===== config.mk =====
export PLATFORM = ihp-sg13g2
export DESIGN_NAME = inv_full_adder_pbit
export DESIGN_NICKNAME = d
export VERILOG_FILES = /design/src/rtl/inv_pbit_pkg.sv /design/src/rtl/pbit_cell.sv /design/src/rtl/inv_full_adder_pbit.sv
export SDC_FILE = /design/constraint.sdc
export NUM_CORES = 1
export LEC_CHECK = 0
export BUFFER_PORTS_ARGS = -buffer_cell sg13g2_buf_4
export CORE_ASPECT_RATIO = 0.7
export CORE_MARGIN = 22
export CORE_UTILIZATION = 62
export CTS_CLUSTER_DIAMETER = 120
export DETAILED_ROUTE_END_ITERATION = 8
export GPL_ROUTABILITY_DRIVEN = 0
export GPL_TIMING_DRIVEN = 0
export PLACE_DENSITY_LB_ADDON = 0.1
export SLEW_MARGIN = 20
export SYNTH_ARGS = -nofsm -noshare
export SYNTH_HDL_FRONTEND = slang
export SYNTH_HIERARCHICAL = 1
export SYNTH_SLANG_ARGS = --single-unit

===== constraint.sdc =====
create_clock -name clk -period 6.8 [get_ports clk]
set_clock_uncertainty 0.1 [all_clocks]
set_input_delay 0.68 -clock clk [delete_from_list [all_inputs] [get_ports clk]]
set_output_delay 0.68 -clock clk [all_outputs]
set_load 0.005 [all_outputs]

===== src/rtl/inv_pbit_pkg.sv =====
// Shared constants and helpers for the invertible p-bit full adder.
// Holds the coupling matrix, bit indices, LFSR polynomial and threshold LUT.
// No state; pure compile-time and combinational helpers.
package inv_pbit_pkg;

  localparam int NUM_BITS = 5;

  localparam int IDX_A    = 0;
  localparam int IDX_B    = 1;
  localparam int IDX_CIN  = 2;
  localparam int IDX_S    = 3;
  localparam int IDX_COUT = 4;

  // Threshold LUT resolution; random numbers are compared at this width
  localparam int THR_W = 8;

  // Galois right-shift form of x^16+x^14+x^13+x^11+1
  localparam logic [15:0] LFSR_POLY = 16'hB400;
  localparam logic [15:0] SEED_STEP = 16'h1F35;

  typedef logic signed [2:0] coef_t;   // coupling weight, -2..+2
  typedef logic signed [4:0] field_t;  // local field, -8..+8
  typedef logic signed [7:0] xfield_t; // beta-scaled field, -120..+120

  // Symmetric coupling matrix, rows/cols in order A, B, Cin, S, Cout
  localparam coef_t J [NUM_BITS][NUM_BITS] = '{
    '{  3'sd0, -3'sd1, -3'sd1,  3'sd1,  3'sd2 },
    '{ -3'sd1,  3'sd0, -3'sd1,  3'sd1,  3'sd2 },
    '{ -3'sd1, -3'sd1,  3'sd0,  3'sd1,  3'sd2 },
    '{  3'sd1,  3'sd1,  3'sd1,  3'sd0, -3'sd2 },
    '{  3'sd2,  3'sd2,  3'sd2, -3'sd2,  3'sd0 }
  };

  // One step of the Galois LFSR
  function automatic logic [15:0] lfsr_next(input logic [15:0] s);
    return s[0] ? ((s >> 1) ^ LFSR_POLY) : (s >> 1);
  endfunction

  // Per-bit seed; an all-zero seed would lock the LFSR, so it is forced off zero
  function automatic logic [15:0] seed_for(input logic [15:0] base, input int k);
    logic [15:0] s;
    s = base ^ 16'(SEED_STEP * (k + 1));
    if (s == 16'h0000) s = 16'h0001;
    return s;
  endfunction

  // Contribution of one neighbour: J_kj * m_j with m_j = +/-1
  function automatic field_t field_term(input coef_t c, input logic b);
    return b ? field_t'(c) : -field_t'(c);
  endfunction

  // round(256*sigmoid(x)) clipped to 8 bits; saturated outside -7..+7
  function automatic logic [THR_W-1:0] tanh_threshold(input xfield_t x);
    logic [THR_W-1:0] t;
    t = 8'd0;
    if (x <= -8'sd8) begin
      t = 8'd0;
    end else if (x >= 8'sd8) begin
      t = 8'd255;
    end else begin
      case (x)
        -8'sd7: t = 8'd0;
        -8'sd6: t = 8'd1;
        -8'sd5: t = 8'd2;
        -8'sd4: t = 8'd5;
        -8'sd3: t = 8'd12;
        -8'sd2: t = 8'd31;
        -8'sd1: t = 8'd69;
         8'sd0: t = 8'd128;
         8'sd1: t = 8'd187;
         8'sd2: t = 8'd225;
         8'sd3: t = 8'd244;
         8'sd4: t = 8'd251;
         8'sd5: t = 8'd254;
         8'sd6: t = 8'd255;
         8'sd7: t = 8'd255;
        default: t = 8'd0;
      endcase
    end
    return t;
  endfunction

endpackage


===== src/rtl/pbit_cell.sv =====
// One stochastic bit: private LFSR, field-to-threshold compare, state register.
// Latency: state updates one clock after sel/clamp are presented.
// No backpressure; clamp has priority over the random draw.
module pbit_cell
  import inv_pbit_pkg::*;
#(
  parameter logic [15:0] SEED   = 16'h0001,
  parameter int          PROB_W = THR_W
) (
  input  logic       clk,
  input  logic       reset,
  input  logic       sel,
  input  logic [1:0] clamp,
  input  xfield_t    x,
  output logic       state
);

  logic [15:0]       lfsr;
  logic [PROB_W-1:0] r;
  logic [PROB_W-1:0] thr;
  logic              draw;

  // The LUT is 8-bit wide, so PROB_W is expected to stay at its default
  assign r    = lfsr[PROB_W-1:0];
  assign thr  = PROB_W'(tanh_threshold(x));
  assign draw = (r < thr);

  // LFSR free-runs every cycle; state takes clamp, else resamples when selected
  always_ff @(posedge clk) begin
    if (!reset) begin
      lfsr  <= SEED;
      state <= 1'b0;
    end else begin
      lfsr <= lfsr_next(lfsr);
      if (clamp[1]) begin
        state <= clamp[0];
      end else if (sel) begin
        state <= draw;
      end
    end
  end

endmodule


===== src/rtl/inv_full_adder_pbit.sv =====
// Five coupled p-bits forming an invertible full adder (A+B+Cin = 2*Cout+S).
// Latency: clamps land 1 clock later; one free bit resampled per clock (Gibbs sweep).
// No handshake; clamp changes simply take effect on the next edge.
module inv_full_adder_pbit
  import inv_pbit_pkg::*;
#(
  parameter logic [15:0] SEED_BASE = 16'hACE1,
  parameter int          PROB_W    = 8
) (
  input  logic       clk,
  input  logic       reset,
  input  logic [3:0] I_0,
  input  logic [1:0] a_clamp,
  input  logic [1:0] b_clamp,
  input  logic [1:0] cin_clamp,
  input  logic [1:0] s_clamp,
  input  logic [1:0] cout_clamp,
  output logic [4:0] p_bits
);

  logic [2:0] ptr;
  logic [1:0] clamp [NUM_BITS];
  xfield_t    x     [NUM_BITS];

  assign clamp[IDX_A]    = a_clamp;
  assign clamp[IDX_B]    = b_clamp;
  assign clamp[IDX_CIN]  = cin_clamp;
  assign clamp[IDX_S]    = s_clamp;
  assign clamp[IDX_COUT] = cout_clamp;

  // Round-robin update pointer 0..4
  always_ff @(posedge clk) begin
    if (!reset) begin
      ptr <= 3'd0;
    end else if (ptr == 3'(NUM_BITS - 1)) begin
      ptr <= 3'd0;
    end else begin
      ptr <= ptr + 3'd1;
    end
  end

  // Local fields from registered states, scaled by beta; fits 8-bit signed
  always_comb begin
    field_t acc;
    for (int k = 0; k < NUM_BITS; k++) begin
      acc = '0;
      for (int j = 0; j < NUM_BITS; j++) begin
        acc = acc + field_term(J[k][j], p_bits[j]);
      end
      x[k] = xfield_t'($signed({1'b0, I_0})) * xfield_t'(acc);
    end
  end

  for (genvar k = 0; k < NUM_BITS; k++) begin : g_cell
    pbit_cell #(
      .SEED   (seed_for(SEED_BASE, k)),
      .PROB_W (PROB_W)
    ) u_cell (
      .clk   (clk),
      .reset (reset),
      .sel   (ptr == 3'(k)),
      .clamp (clamp[k]),
      .x     (x[k]),
      .state (p_bits[k])
    );
  end

endmodule


After elaboration in Yosys (flattened, before gate mapping). Index checks and enable logic that the tools add are counted.

RAM bits: 0. Bits in latches: 0. Memory bits (read-only): 0. Output and inout port bits: 5. Word-level logic and storage cells: 184. Memories kept: 0. Bits of input ports: 16. Register bits after elaboration: 88.

Reduce and logical (&&, ||, !) cells: 18. Mux-type cells: 43. Magnitude comparators: 15. Divide/modulo/power cells: 0. Add/sub/neg operators: 16. Multiply operators: 5. Bitwise operators: 6. Shifts and indexed selects: 0. Eq/ne operators: 69.

Operators with widths (count): case mux 8 bit (13 select lines) (5); equality test 8 bit, second input constant (30); equality test 8 x 3 -> 1 bit, second input constant (20); equality test 8 x 2 -> 1 bit, second input constant (10); two-way mux 8 bit (10); adder 5 bit (15); two-way mux 5 bit (13); two-way mux 16 bit (4); equality test 8 x 1 -> 1 bit, second input constant (5); greater-or-equal comparator 8 x 5 -> 1 bit, second input constant (5); less-or-equal comparator 8 x 4 -> 1 bit, second input constant (5); logical NOT 8 bit (5); < comparator 8 bit (5); multiplier 5 x 5 -> 8 bit (5); inverter 3 -> 4 bit (5); two-way mux 14 bit (1); OR reduction 2 bit (6); two-way mux 1 bit (10); nonzero test 2 bit (5); equality test 3 x 2 -> 1 bit, second input constant (2); adder 3 x 1 -> 3 bit, second input constant (1); equality test 3 x 1 -> 1 bit, second input constant (1); equality test 3 bit, second input constant (1); logical NOT 3 bit (1); 2 further kinds (2).

Depth between registers and ports, before layout. Gate-level depths: netlist of run 1.

Word-level depth: 13. Gate-level depth with buffers: 21. Depth with buffers taken out: 16.

Modules after synthesis. The synthesis of run 1 kept the hierarchy.

By module, submodules not included: pbit_cell at g_cell[0].u_cell ... (area an instance 1814.3 µm², sequential area each 832.8 µm², cells each 118, instances 4); inv_full_adder_pbit (area an instance 6278.8 µm², sequential area each 147.0 µm², cells each 618, instances 1); pbit_cell at g_cell[2].u_cell (area an instance 1821.5 µm², sequential area each 832.8 µm², cells each 119, instances 1).

Worst setup path before layout of run 1. Ideal clock, no wire load.

Kind: input -> register. Start point: input port I_0[1]. End point: register g_cell[3].u_cell.state. Data required time: 6566 ps. Data arrival time: 2737 ps. Slack: 3829 ps. Path buffers: 2. Library setup time: 134 ps. Stages: 18. Cell sequence: buf_2 buf_2 nand2b_1 a21oi_1 nor3_1 nor4_2 xnor2_1 nor3_1 nor3_1 a21o_1 a221oi_1 or4_1 nor3_2 o21ai_1 a22oi_1 nand2_1 o21ai_1 a221oi_1.

RTL lines: from (decl) (RTL line inv_full_adder_pbit.sv:12) `input logic [3:0] I_0,`; to (signal assigned) (RTL line pbit_cell.sv:36) `state <= clamp[0];`; to (signal assigned) (RTL line pbit_cell.sv:38) `state <= draw;`; to (decl) (RTL line pbit_cell.sv:15) `output logic state`.

==> results of run 1 <==
==> sequential cells by signal, indices dropped and copies added (netlist names) <==
signal               count
g_cell.u_cell/state      5
g_cell.u_cell/lfsr      80
ptr                      3
==> cell families (layout without fill, tap and decap cells) <==
family	after synthesis	in the layout	synth area share, %
other	7	92	0.3308
AND/OR/NAND/NOR	535	535	31.18
buffers and inverters	147	264	9.215
multiplexers	9	9	1.063
flip-flops	88	88	28.07
XOR/XNOR	88	88	8.317
AO/OA/AOI/OAI	335	335	21.82
==> per-stage QoR <==
stage / total power (W) / hold WS [ns] / util [%] / area (sq um) / instances
after detailed placement: 0.001456 / 0.1538 / 69.54 / 16770 / 1386
final: 0.001996 / 0.1555 / 72.83 / 17570 / 1411
after global routing: 0.002099 / 0.1603 / 72.83 / 17570 / 1411
after floorplan: 0.001298 / 0.1486 / - / 15980 / 1294
after CTS: 0.001987 / 0.1479 / 72.83 / 17570 / 1411
after global placement: 0.001412 / 0.1500 / 67.32 / 16240 / 1312
==> worst max-delay path, stage by stage, from the launching register on <==
cell and delay (ns):
dfrbpq_1 0.31, buf_16 0.13, buf_1 0.25, buf_8 0.15, buf_1 0.20, buf_4 0.17
buf_1 0.20, buf_4 0.17, buf_1 0.22, o21ai_1 0.13, nand2_1 0.06, nand3_1 0.19
nor3_1 0.18, a22oi_1 0.18, xnor2_1 0.15, mux2_1 0.17, and4_1 0.17, buf_2 0.12
nand3_1 0.09, o21ai_1 0.13, o21ai_1 0.10, a221oi_1 0.15, o21ai_1 0.07, a221oi_1 0.21
==> worst paths after layout <==
| kind | to | slack (ns) | cells after the start |
|---|---|---|---|
| max | g_cell[0].u_cell/state | 2.63 | 23 |
| min | g_cell[4].u_cell/lfsr[9] | 0.16 | 1 |
| max reg2reg | g_cell[0].u_cell/state | 2.63 | 23 |
| min reg2reg | g_cell[4].u_cell/lfsr[9] | 0.16 | 1 |
==> cell type report <==
| cell class | instances | share of cell area (%) |
|---|---|---|
| Multi-Input combinational cell | 967 | 54.54 |
| Sequential cell | 88 | 24.54 |
| Buffer | 98 | 6.538 |
| Timing Repair Buffer | 92 | 4.545 |
| Clock buffer | 17 | 4.266 |
| Tie cell | 92 | 3.801 |
| Inverter | 49 | 1.518 |
| Clock inverter | 8 | 0.2479 |
==> layer usage <==
metal | wire length (um) | vias up
Metal1 | - | 4526
Metal2 | 15530 | 4076
Metal3 | 16610 | 553
Metal4 | 2670 | 66
Metal5 | 786 | -
==> placed cells by master (no fill, tap or decap), types with 22 or more instances in the layout <==
cell	synthesis	layout
buf_4	7	25
dfrbpq_1	88	88
nor2b_1	29	29
a221oi_1	25	25
nand3_1	51	51
and2_1	58	58
buf_2	27	27
nand2_1	117	117
nor3_1	33	33
xor2_1	22	22
buf_1	46	120
a22oi_1	38	38
o21ai_1	135	135
xnor2_1	66	66
nor2_1	92	92
a21oi_1	110	110
inv_1	49	57
nand2b_1	59	59
tiehi	6	88
==> power groups by stage <==
stage | clock network, W | registers, W | logic, W
after detailed placement | 0 | 0.000736 | 0.000719
after CTS | 0.000532 | 0.000731 | 0.000724
final | 0.000520 | 0.000731 | 0.000745
after floorplan | 0 | 0.000731 | 0.000567
after global routing | 0.000554 | 0.000733 | 0.000812
after global placement | 0 | 0.000736 | 0.000676
==> reports/metrics.cfg, run 1 <==
[outcome]
status=complete, but fails checks
failed_checks=fanout limit

[die]
start_util_pct=63.68
die_area_sq_mm=0.04078
die_w_um=232.1
nWellTaps=0
rows=34
num_io_pins=21
die_h_um=175.7
core_sq_mm=0.02412

[setup_path]
required_ns=6.83
arrival_ns=4.20
startpoint=g_cell[1].u_cell/state
start_kind=register
cp_max_fo=8
r2r-start=g_cell[1].u_cell/state
criticalPathCategory=register to register
critPathCaptureType=register

[drt]
drt_pass1_iterations=5
drcViolationCount=0
drt-total-wl_mm=35.60
vias=9221
wl_per_cell_um=25.23
first_iter_violations=843
vias_per_cell=6.535
ant_nets=0

[finish]
multi_input_area_sq_mm=0.009582
fillers=1201
fin_nets=1421
num_antenna_cells=0
area_growth_pct=14.38
layout.area.seq_sq_mm=0.004311
drive_above_1_share_pct=8.079

[sta]
rsz0062_at_grt=false
tns_ns=0
period_needed_ns=4.173
finalWorstSetupSlack_ns=2.627
setup-violations-final=0
max_freq_ghz=0.2396
relSlewSlack_pct=81.33
drv_slew=0
tightest_slew_ns=0.4681
min_period_over_period_pct=61.37
final_hold_viol_count=0
fanout_violations=1

[pwr]
power_leakage_nw=510.5
seqPwrFrac_pct=36.6
p_int_w=0.001377
vdd_ir_drop_max_v=0.002550
clkPwrFrac_pct=26.1
p_sw_w=0.0006187
p_per_area_mw_per_mm2=113.6
p_sw_share_pct=31.00
pwr-share-comb_pct=37.3

[global_route]
overflow=0
grtUsagemetal3_pct=19.77
grt_usage_pct=11.60
grt_pass1_vias=8995
use_metal2_pct=26.39
grt_use_metal4_pct=0.4775
grt.busiest_layer=Metal2
grt_pass1_wl_mm=57.03
grt_max_degree=17
grt_antenna_before_repair=0

[synthesis]
synth_common_cells=o21ai_1 (135), nand2_1 (117), a21oi_1 (110)
synth_top_area_share_pct=28.07
syn_area_per_cell_sq_um=12.70
synth_largest_area_cell=dfrbpq_1
synth_flop_cell=dfrbpq_1
syn_area_sq_mm=0.01536
yosysUniqueCellTypes=38
synthMostInstantiatedCell=o21ai_1
ys_seq_area_share_pct=28.07
synthCells=1209
synthTopCellsByArea=dfrbpq_1 (28%), o21ai_1 (8.0%), a21oi_1 (6.5%), xnor2_1 (6.2%), nand2_1 (5.5%)
ys_ff_latch=88
ys_warn_count=8

[min_path]
min_path_type=register to register
hold_path.startpoint=g_cell[4].u_cell/lfsr[10]

[place]
pre_cts_ws_ns=2.577
dp_hpwl_mm=28.19
portBuffers=18

[clock_network]
cts_root_buffer=buf_8
cts_setup_buffers=0
clk_pin_slew_ns=0.03
cts_max_path_buffers=2
cts_tree=done
cts_buffers=17
ctsResizeCount=0
clock_tree.htree_level_count=4
cts_sinks=88
worstSkewPairLatency_ns=0.30
cts_hold_buf=0

[run]
max_cap_viol_count=0

Note: power is estimated with default switching activity, not from simulation.
==> inputs of run 2 (changes only) <==
--- a/config.mk
+++ b/config.mk
@@ -5,6 +5,7 @@
 export SDC_FILE = /design/constraint.sdc
 export NUM_CORES = 1
 export LEC_CHECK = 0
+export ABC_AREA = 1
 export BUFFER_PORTS_ARGS = -buffer_cell sg13g2_buf_4
 export CORE_ASPECT_RATIO = 0.7
 export CORE_MARGIN = 22
==> constraint.sdc (replaced) <==
create_clock -name clk -period 4.2 [get_ports clk]
set_clock_uncertainty 0.1 [all_clocks]
set_input_delay 0.42 -clock clk [delete_from_list [all_inputs] [get_ports clk]]
set_output_delay 0.42 -clock clk [all_outputs]
set_load 0.005 [all_outputs]
==> run 2 against run 1 <==
Effect of this change: via count decreased by 18%; critical endpoint is now g_cell[3].u_cell/state; maximum frequency increased by 20%; the flow still finishes with violations (fanout limit); die area decreased by 5.9%; largest power group unchanged; clock power increased by 65%; final area decreased by 8.7%; clock-buffer cell count unchanged; final cell count decreased by 0.71%; largest cell class unchanged; critical path depth increased by 10.
==> reports/metrics.cfg, run 2 <==
[synthesis]
syn_area_per_cell_sq_um=11.37  ; -11%
synth_common_cells=nand2_1 (313), inv_1 (175), nor2_1 (130)
synth_flop_cell=dfrbpq_1
synthCells=1249  ; +3.3%
synth_largest_area_cell=dfrbpq_1
synth-compound-area-share_pct=9.248  ; -13 points
synth_comb_area_leader=simple AND/OR/NAND/NOR gates
ys_seq_area_share_pct=30.36  ; +2.3 points
synthTopCellsByArea=dfrbpq_1 (30%), nand2_1 (16%), inv_1 (6.7%), nor2_1 (6.6%), nand3_1 (6.0%)
synth_mux_area_share_pct=0  ; -1.1 points
synth_top_area_share_pct=30.36  ; +2.3 points
yosysUniqueCellTypes=32  ; -16%
ys_ff_latch=88  ; unchanged
ys_warn_count=8  ; unchanged
syn_area_sq_mm=0.01420  ; -7.5%
synthMostInstantiatedCell=nand2_1
synth-simple-area-share_pct=43.56  ; +12 points
yosys.area_share.xor_xnor_pct=7.769  ; -0.55 points

[die]
die_w_um=224.9  ; -3.1%
die_area_sq_mm=0.03837  ; -5.9%
start_util_pct=63.07  ; -0.60 points
core_sq_mm=0.02251  ; -6.7%
nWellTaps=0  ; unchanged
die_h_um=170.6  ; -2.9%
rows=33  ; -2.9%
num_io_pins=21  ; unchanged

[clock_network]
worstSkewPairLatency_ns=0.30  ; about the same
cts_max_path_buffers=2  ; unchanged
cts_hold_buf=0  ; unchanged
cts_setup_buffers=0  ; unchanged
cts_sinks=88  ; unchanged
cts_root_buffer=buf_8
clk_pin_slew_ns=0.03  ; about the same
ctsResizeCount=0  ; unchanged
clock_tree.htree_level_count=4  ; unchanged
cts_tree=done
cts_buffers=17  ; unchanged

[sta]
fanout_violations=1  ; unchanged
period_needed_ns=3.485  ; -0.6879 ns
tightest_slew_ns=0.3654  ; -0.1027 ns
setup-violations-final=0  ; unchanged
tns_ns=0  ; unchanged
min_period_over_period_pct=82.99  ; +22 points
max_freq_ghz=0.2869  ; +20%
relSlewSlack_pct=85.43  ; +4.1 points
finalWorstSetupSlack_ns=0.7146  ; -1.912 ns
rsz0062_at_grt=false
timing.hold.ws_ns=0.1524  ; -0.003112 ns
drv_slew=0  ; unchanged
final_hold_viol_count=0  ; unchanged

[outcome]
failed_checks=fanout limit
status=complete, but fails checks

[setup_path]
crit_top_cell=nand2_2
max_stage_delay_ns=0.25  ; -0.06 ns
critPathCaptureType=register
start_kind=register
arrival_ns=3.56  ; -0.64 ns
criticalPathCategory=register to register
required_ns=4.27  ; -2.56 ns
worst-path-buf-inv=3  ; -6
cp_max_fo=8  ; unchanged
crit_family=simple AND/OR/NAND/NOR gates
cpMaxStageDelayCell=dfrbpq_1

[global_route]
grt_usage_pct=9.093  ; -2.5 points
grt_max_degree=17  ; unchanged
grt_pass1_vias=7481  ; -17%
grt_antenna_before_repair=0  ; unchanged
overflow=0  ; unchanged
grt_pass1_wl_mm=42.22  ; -26%

[min_path]
min_path_type=register to register

[finish]
area_growth_pct=12.99
final_cell_mix=nand2_1 (313), inv_1 (183), nor2_1 (130)
top_regs=g_cell.u_cell/lfsr: 80 flops, g_cell.u_cell/state: 5 flops, ptr: 3 flops
design_area_sq_mm=0.01604  ; -8.7%
layout.area.seq_sq_mm=0.004311  ; unchanged
final_cells=1401  ; -0.71%
largest_reg_flops=80  ; unchanged
fin_nets=1411  ; -0.70%
multi_input_area_sq_mm=0.008602  ; -10%
drive_above_1_share_pct=12.21  ; +4.1 points
final_common_cell=nand2_1
fillers=1173  ; -2.3%
top_register=g_cell.u_cell/lfsr
num_antenna_cells=0  ; unchanged

[drt]
vias_per_cell=5.414  ; -17%
first_iter_violations=327  ; -61%
drt_pass1_iterations=4  ; -1
drt-total-wl_mm=25.61  ; -28%
vias=7585  ; -18%
ant_nets=0  ; unchanged
drcViolationCount=0  ; unchanged
wl_per_cell_um=18.28  ; -28%

[place]
dpl_cell_area_sq_mm=0.01525  ; -9.1%
place_inst=1376  ; -0.72%
pre_cts_ws_ns=0.6885  ; -1.889 ns
dp_hpwl_mm=19.86  ; -30%
portBuffers=18  ; unchanged

[pwr]
vdd_ir_drop_max_v=0.005034  ; +97%
power_leakage_nw=488.3  ; -4.4%
p_per_area_mw_per_mm2=238.8  ; +110%

[run]
max_cap_viol_count=0  ; unchanged

==> run 2: cell types whose count changed after synthesis, sizes merged, moves of 43 or more <==
cell	before	now
nand2	119	382
inv	49	183
o21ai	135	37
buf	98	17
nor2	95	162
and2	58	6
nand3	51	94
==> run 2: cells by family after synthesis <==
kind of cell,count (synthesis)
other cells,7
flops,88
xor+xnor,76
simple gates,746
compound gates,132
buf+inv,200
==> run 2: through the flow <==
stage,total power (W),util (%)
6_report,0.003832,71.27
5_1_grt,0.004100,71.27
4_1_cts,0.003828,71.27
3_5_place_dp,0.002932,67.75
3_3_place_gp,0.002876,67.10
2_1_floorplan,0.002638,-
==> run 2: area by class of cell <==
cell class | instances | area share (%)
Tie cell | 96 | 4.342
Inverter | 183 | 6.367
Multi-Input combinational cell | 954 | 53.61
Sequential cell | 88 | 26.87
Clock buffer | 17 | 4.670
Clock inverter | 8 | 0.2714
Buffer | 17 | 1.334
Timing Repair Buffer | 38 | 2.533
==> run 2: per-layer routing <==
layer	vias up	track usage, %	wire length (um)
Metal1	4126	-	-
Metal3	201	15.39	12000
Metal5	-	0	0
Metal2	3258	21.70	12740
Metal4	0	0.02355	878
==> run 2: path summary, 6_finish.rpt <==
| check | slack, ns | end | startpoint | cells after the start |
|---|---|---|---|---|
| max | 0.71 | g_cell[3].u_cell/state | g_cell[2].u_cell/state | 33 |
| min | 0.15 | g_cell[2].u_cell/lfsr[11] | g_cell[2].u_cell/lfsr[12] | 2 |
| max reg2reg | 0.71 | g_cell[3].u_cell/state | g_cell[2].u_cell/state | 33 |
| min reg2reg | 0.15 | g_cell[2].u_cell/lfsr[11] | g_cell[2].u_cell/lfsr[12] | 2 |
==> run 2: power by group <==
part	internal, W	switching (W)
Sequential	0.00116	0.0000221
Combinational	0.000655	0.00113
Clock	0.000575	0.000284
Total	0.00239	0.00144
==> run 2: worst reg2reg max path: cells and delay by family, from the launching register on <==
kind,cells,stage delay (ns)
and+or+nand+nor,26,2.21
buffers and inverters,3,0.34
xor gates and xnor gates,1,0.24
DFF,1,0.25
AOI/OAI and AO/OA,3,0.21
==> inputs of run 3 (changes only) <==
--- a/config.mk
+++ b/config.mk
@@ -5,7 +5,7 @@
 export SDC_FILE = /design/constraint.sdc
 export NUM_CORES = 1
 export LEC_CHECK = 0
-export ABC_AREA = 1
+export ABC_AREA = 0
 export BUFFER_PORTS_ARGS = -buffer_cell sg13g2_buf_4
 export CORE_ASPECT_RATIO = 0.7
 export CORE_MARGIN = 22
==> constraint.sdc (replaced) <==
create_clock -name clk -period 3.6 [get_ports clk]
set_clock_uncertainty 0.1 [all_clocks]
set_input_delay 0.36 -clock clk [delete_from_list [all_inputs] [get_ports clk]]
set_output_delay 0.36 -clock clk [all_outputs]
set_load 0.005 [all_outputs]
==> run 3 against run 2 <==
Effect of this change: the flow still finishes with violations (fanout limit); critical path depth fell by 10; flip-flop and latch count did not move; non-clock buffer count increased by 151; final cell count grew 1.9%.
==> reports/metrics.cfg, run 3 (synthesis gave the netlist of run 1 again) <==
[outcome]
status=complete, but fails checks
failed_checks=fanout limit

[drt]
dr_wl_metal3_mm=16.52  ; +38%
vias=9327  ; +23%
top_layer=Metal5
drt_pass1_iterations=5  ; +1
drt-metal2-wl_mm=15.63  ; +23%
ant_nets=0  ; unchanged
wl_per_cell_um=25.20  ; +38%
first_iter_violations=821  ; +150%
drt-total-wl_mm=35.96  ; +40%
dr_wl_metal4_mm=2.883  ; +230%
drcViolationCount=0  ; unchanged
vias_per_cell=6.536  ; +21%

[sta]
fanout_violations=1  ; unchanged
tightest_slew_ns=0.4982  ; +0.1328 ns
period_needed_ns=3.461  ; -0.02440 ns
min_period_over_period_pct=96.14  ; +13 points
relSlewSlack_pct=80.13  ; -5.3 points
drv_slew=0  ; unchanged
timing.hold.ws_ns=0.1552  ; +0.002831 ns
final_hold_viol_count=0  ; unchanged
max_freq_ghz=0.2889  ; +0.71%
setup-violations-final=0  ; unchanged

[place]
place_inst=1386  ; +0.73%
dpl_cell_area_sq_mm=0.01677  ; +10%
portBuffers=18  ; unchanged
dp_hpwl_mm=28.19  ; +42%

[setup_path]
crit_top_cell=buf_4
cp_cell_sequence=buf_16 -> buf_4 -> buf_8 -> buf_2 -> buf_4 -> buf_4 -> buf_4 -> buf_4 -> o21ai_1 -> nand2_1 -> nand3_1 -> buf_1 -> xnor2_1 -> or2_1 -> nand3_1 -> a21o_1 -> or4_1 -> nor3_2 -> o21ai_1 -> a22oi_1 -> nand2_1 -> o21ai_1 -> a221oi_1
startpoint=g_cell[1].u_cell/state
critPathCaptureType=register
r2r_setup_slack_ns=0.14  ; -0.58 ns
cpMaxStageDelayCell=dfrbpq_2
reg2regPathDepth=23  ; -30%
cp_max_fo=8  ; unchanged
endpoint=g_cell[0].u_cell/state
start_kind=register
criticalPathCategory=register to register
required_ns=3.65  ; -0.62 ns
r2r-start=g_cell[1].u_cell/state
timing.rr.end=g_cell[0].u_cell/state
arrival_ns=3.51  ; -0.05 ns
max_stage_delay_ns=0.26  ; about the same

[finish]
top_register=g_cell.u_cell/lfsr
final_cell_mix=o21ai_1 (135), buf_1 (120), nand2_1 (117)
final_common_cell=o21ai_1
top_regs=g_cell.u_cell/lfsr: 80 flops, g_cell.u_cell/state: 5 flops, ptr: 3 flops
design_area_sq_mm=0.01774  ; +11%
drive_above_1_share_pct=9.320  ; -2.9 points
fin_nets=1437  ; +1.8%
area_growth_pct=15.53
final_cells=1427  ; +1.9%
largest_reg_flops=80  ; unchanged
num_antenna_cells=0  ; unchanged

[global_route]
grt_max_degree=17  ; unchanged
grt_antenna_before_repair=0  ; unchanged
grt_usage_pct=11.61  ; +2.5 points
grt_pass1_wl_mm=57.05  ; +35%
grt_pass1_vias=8998  ; +20%
overflow=0  ; unchanged

[clock_network]
cts_sinks=88  ; unchanged
cts_buffers=17  ; unchanged
worstSkewPairLatency_ns=0.30  ; about the same
cts_tree=done
clock_tree.htree_level_count=4  ; unchanged
cts_max_path_buffers=2  ; unchanged
clk_pin_slew_ns=0.03  ; about the same
cts_root_buffer=buf_8

[die]
die_w_um=232.1  ; +3.2%
rows=34  ; +3.0%
num_io_pins=21  ; unchanged
core_sq_mm=0.02412  ; +7.1%
nWellTaps=0  ; unchanged
die_h_um=175.7  ; +3.0%
die_area_sq_mm=0.04078  ; +6.3%
start_util_pct=63.68  ; +0.60 points

[pwr]
total_power_w=0.003801  ; -0.80%
p_sw_w=0.001180  ; -18%
p_per_area_mw_per_mm2=214.2  ; -10%
p_int_w=0.002621  ; +9.7%
power_leakage_nw=503.0  ; +3.0%
clkPwrFrac_pct=25.8  ; +3.4 points
p_sw_share_pct=31.04  ; -6.6 points
seqPwrFrac_pct=36.3  ; +5.5 points
pwr-share-comb_pct=37.8  ; -8.9 points
vdd_ir_drop_max_v=0.005750  ; +14%

[run]
max_cap_viol_count=0  ; unchanged

[min_path]
min_path_type=register to register

==> run 3: cell types whose count changed in the layout (fill, tap and decap cells not counted), moves of 43 or more <==
cell / previous run / this run
a21oi_1: 65 / 110
and2_1: 6 / 58
buf_1: 31 / 120
inv_1: 183 / 57
nand2_1: 313 / 117
nand2_2: 69 / 2
nand3_1: 94 / 51
o21ai_1: 37 / 135
==> run 3: area by class of cell <==
class                      count  area [sq um]
multi-input combinational    967          9589
timing repair buffer         108         965.3
buffer                        98          1149
tie                           92         667.7
inverter                      49         266.7
fill                        1185          6376
clock inverter                 8         43.55
sequential                    88          4315
clock buffer                  17         749.3
==> run 3: how the worst min path moves through the flow <==
stage	startpoint	end	slack, ns	depth (start not counted)
floorplan	g_cell[0].u_cell/lfsr[12]	g_cell[0].u_cell/lfsr[11]	0.15	1
global route	g_cell[4].u_cell/lfsr[10]	g_cell[4].u_cell/lfsr[9]	0.16	1
global placement	g_cell[4].u_cell/lfsr[15]	g_cell[4].u_cell/lfsr[14]	0.15	1
detailed placement	g_cell[4].u_cell/lfsr[9]	g_cell[4].u_cell/lfsr[8]	0.15	1
finish	g_cell[4].u_cell/lfsr[10]	g_cell[4].u_cell/lfsr[9]	0.16	1
CTS	g_cell[4].u_cell/lfsr[10]	g_cell[4].u_cell/lfsr[9]	0.15	1
==> run 3: worst max-delay path: cells and delay by family (launching register included) <==
family          cells  cell delay, ns
flops               1            0.26
buf+inv             9            1.08
simple gates        7            0.94
compound gates      6            0.76
xor+xnor            1            0.19
==> run 3: routing by layer <==
metal / global-route usage [%] / vias to the layer above
Metal5: 0.4805 / -
Metal3: 19.78 / 579
Metal4: 0.4775 / 77
Metal2: 26.44 / 4111
Metal1: - / 4560
==> run 3: power groups by stage <==
stage          Clock [W]  Combinational (W)  Sequential (W)
2_1_floorplan          0            0.00107         0.00138
3_3_place_gp           0            0.00128         0.00139
3_5_place_dp           0            0.00136         0.00139
4_1_cts          0.00100            0.00137         0.00138
5_1_grt          0.00105            0.00156         0.00139
6_report        0.000982            0.00144         0.00138
==> run 3: stage by stage <==
stage,util [%],setup TNS [ns],worst slack (ns)
global placement,67.32,0,0.3383
global route,73.57,-0.01167,-0.01167
CTS,72.91,0,0.03907
finish,73.57,0,0.1390
detailed placement,69.54,-1.179,-0.4216
floorplan,-,0,0.9208
==> run 3: timing repair <==
action / in CTS / in global routing
endpoints found under the setup margin: 2 / 5
pin swaps: 1 / 11
resized for setup: 6 / 14
setup buffers: 1 / 15
gates cloned: 0 / 0
hold endpoints to repair: 0 / 0
hold buffers: 0 / 0
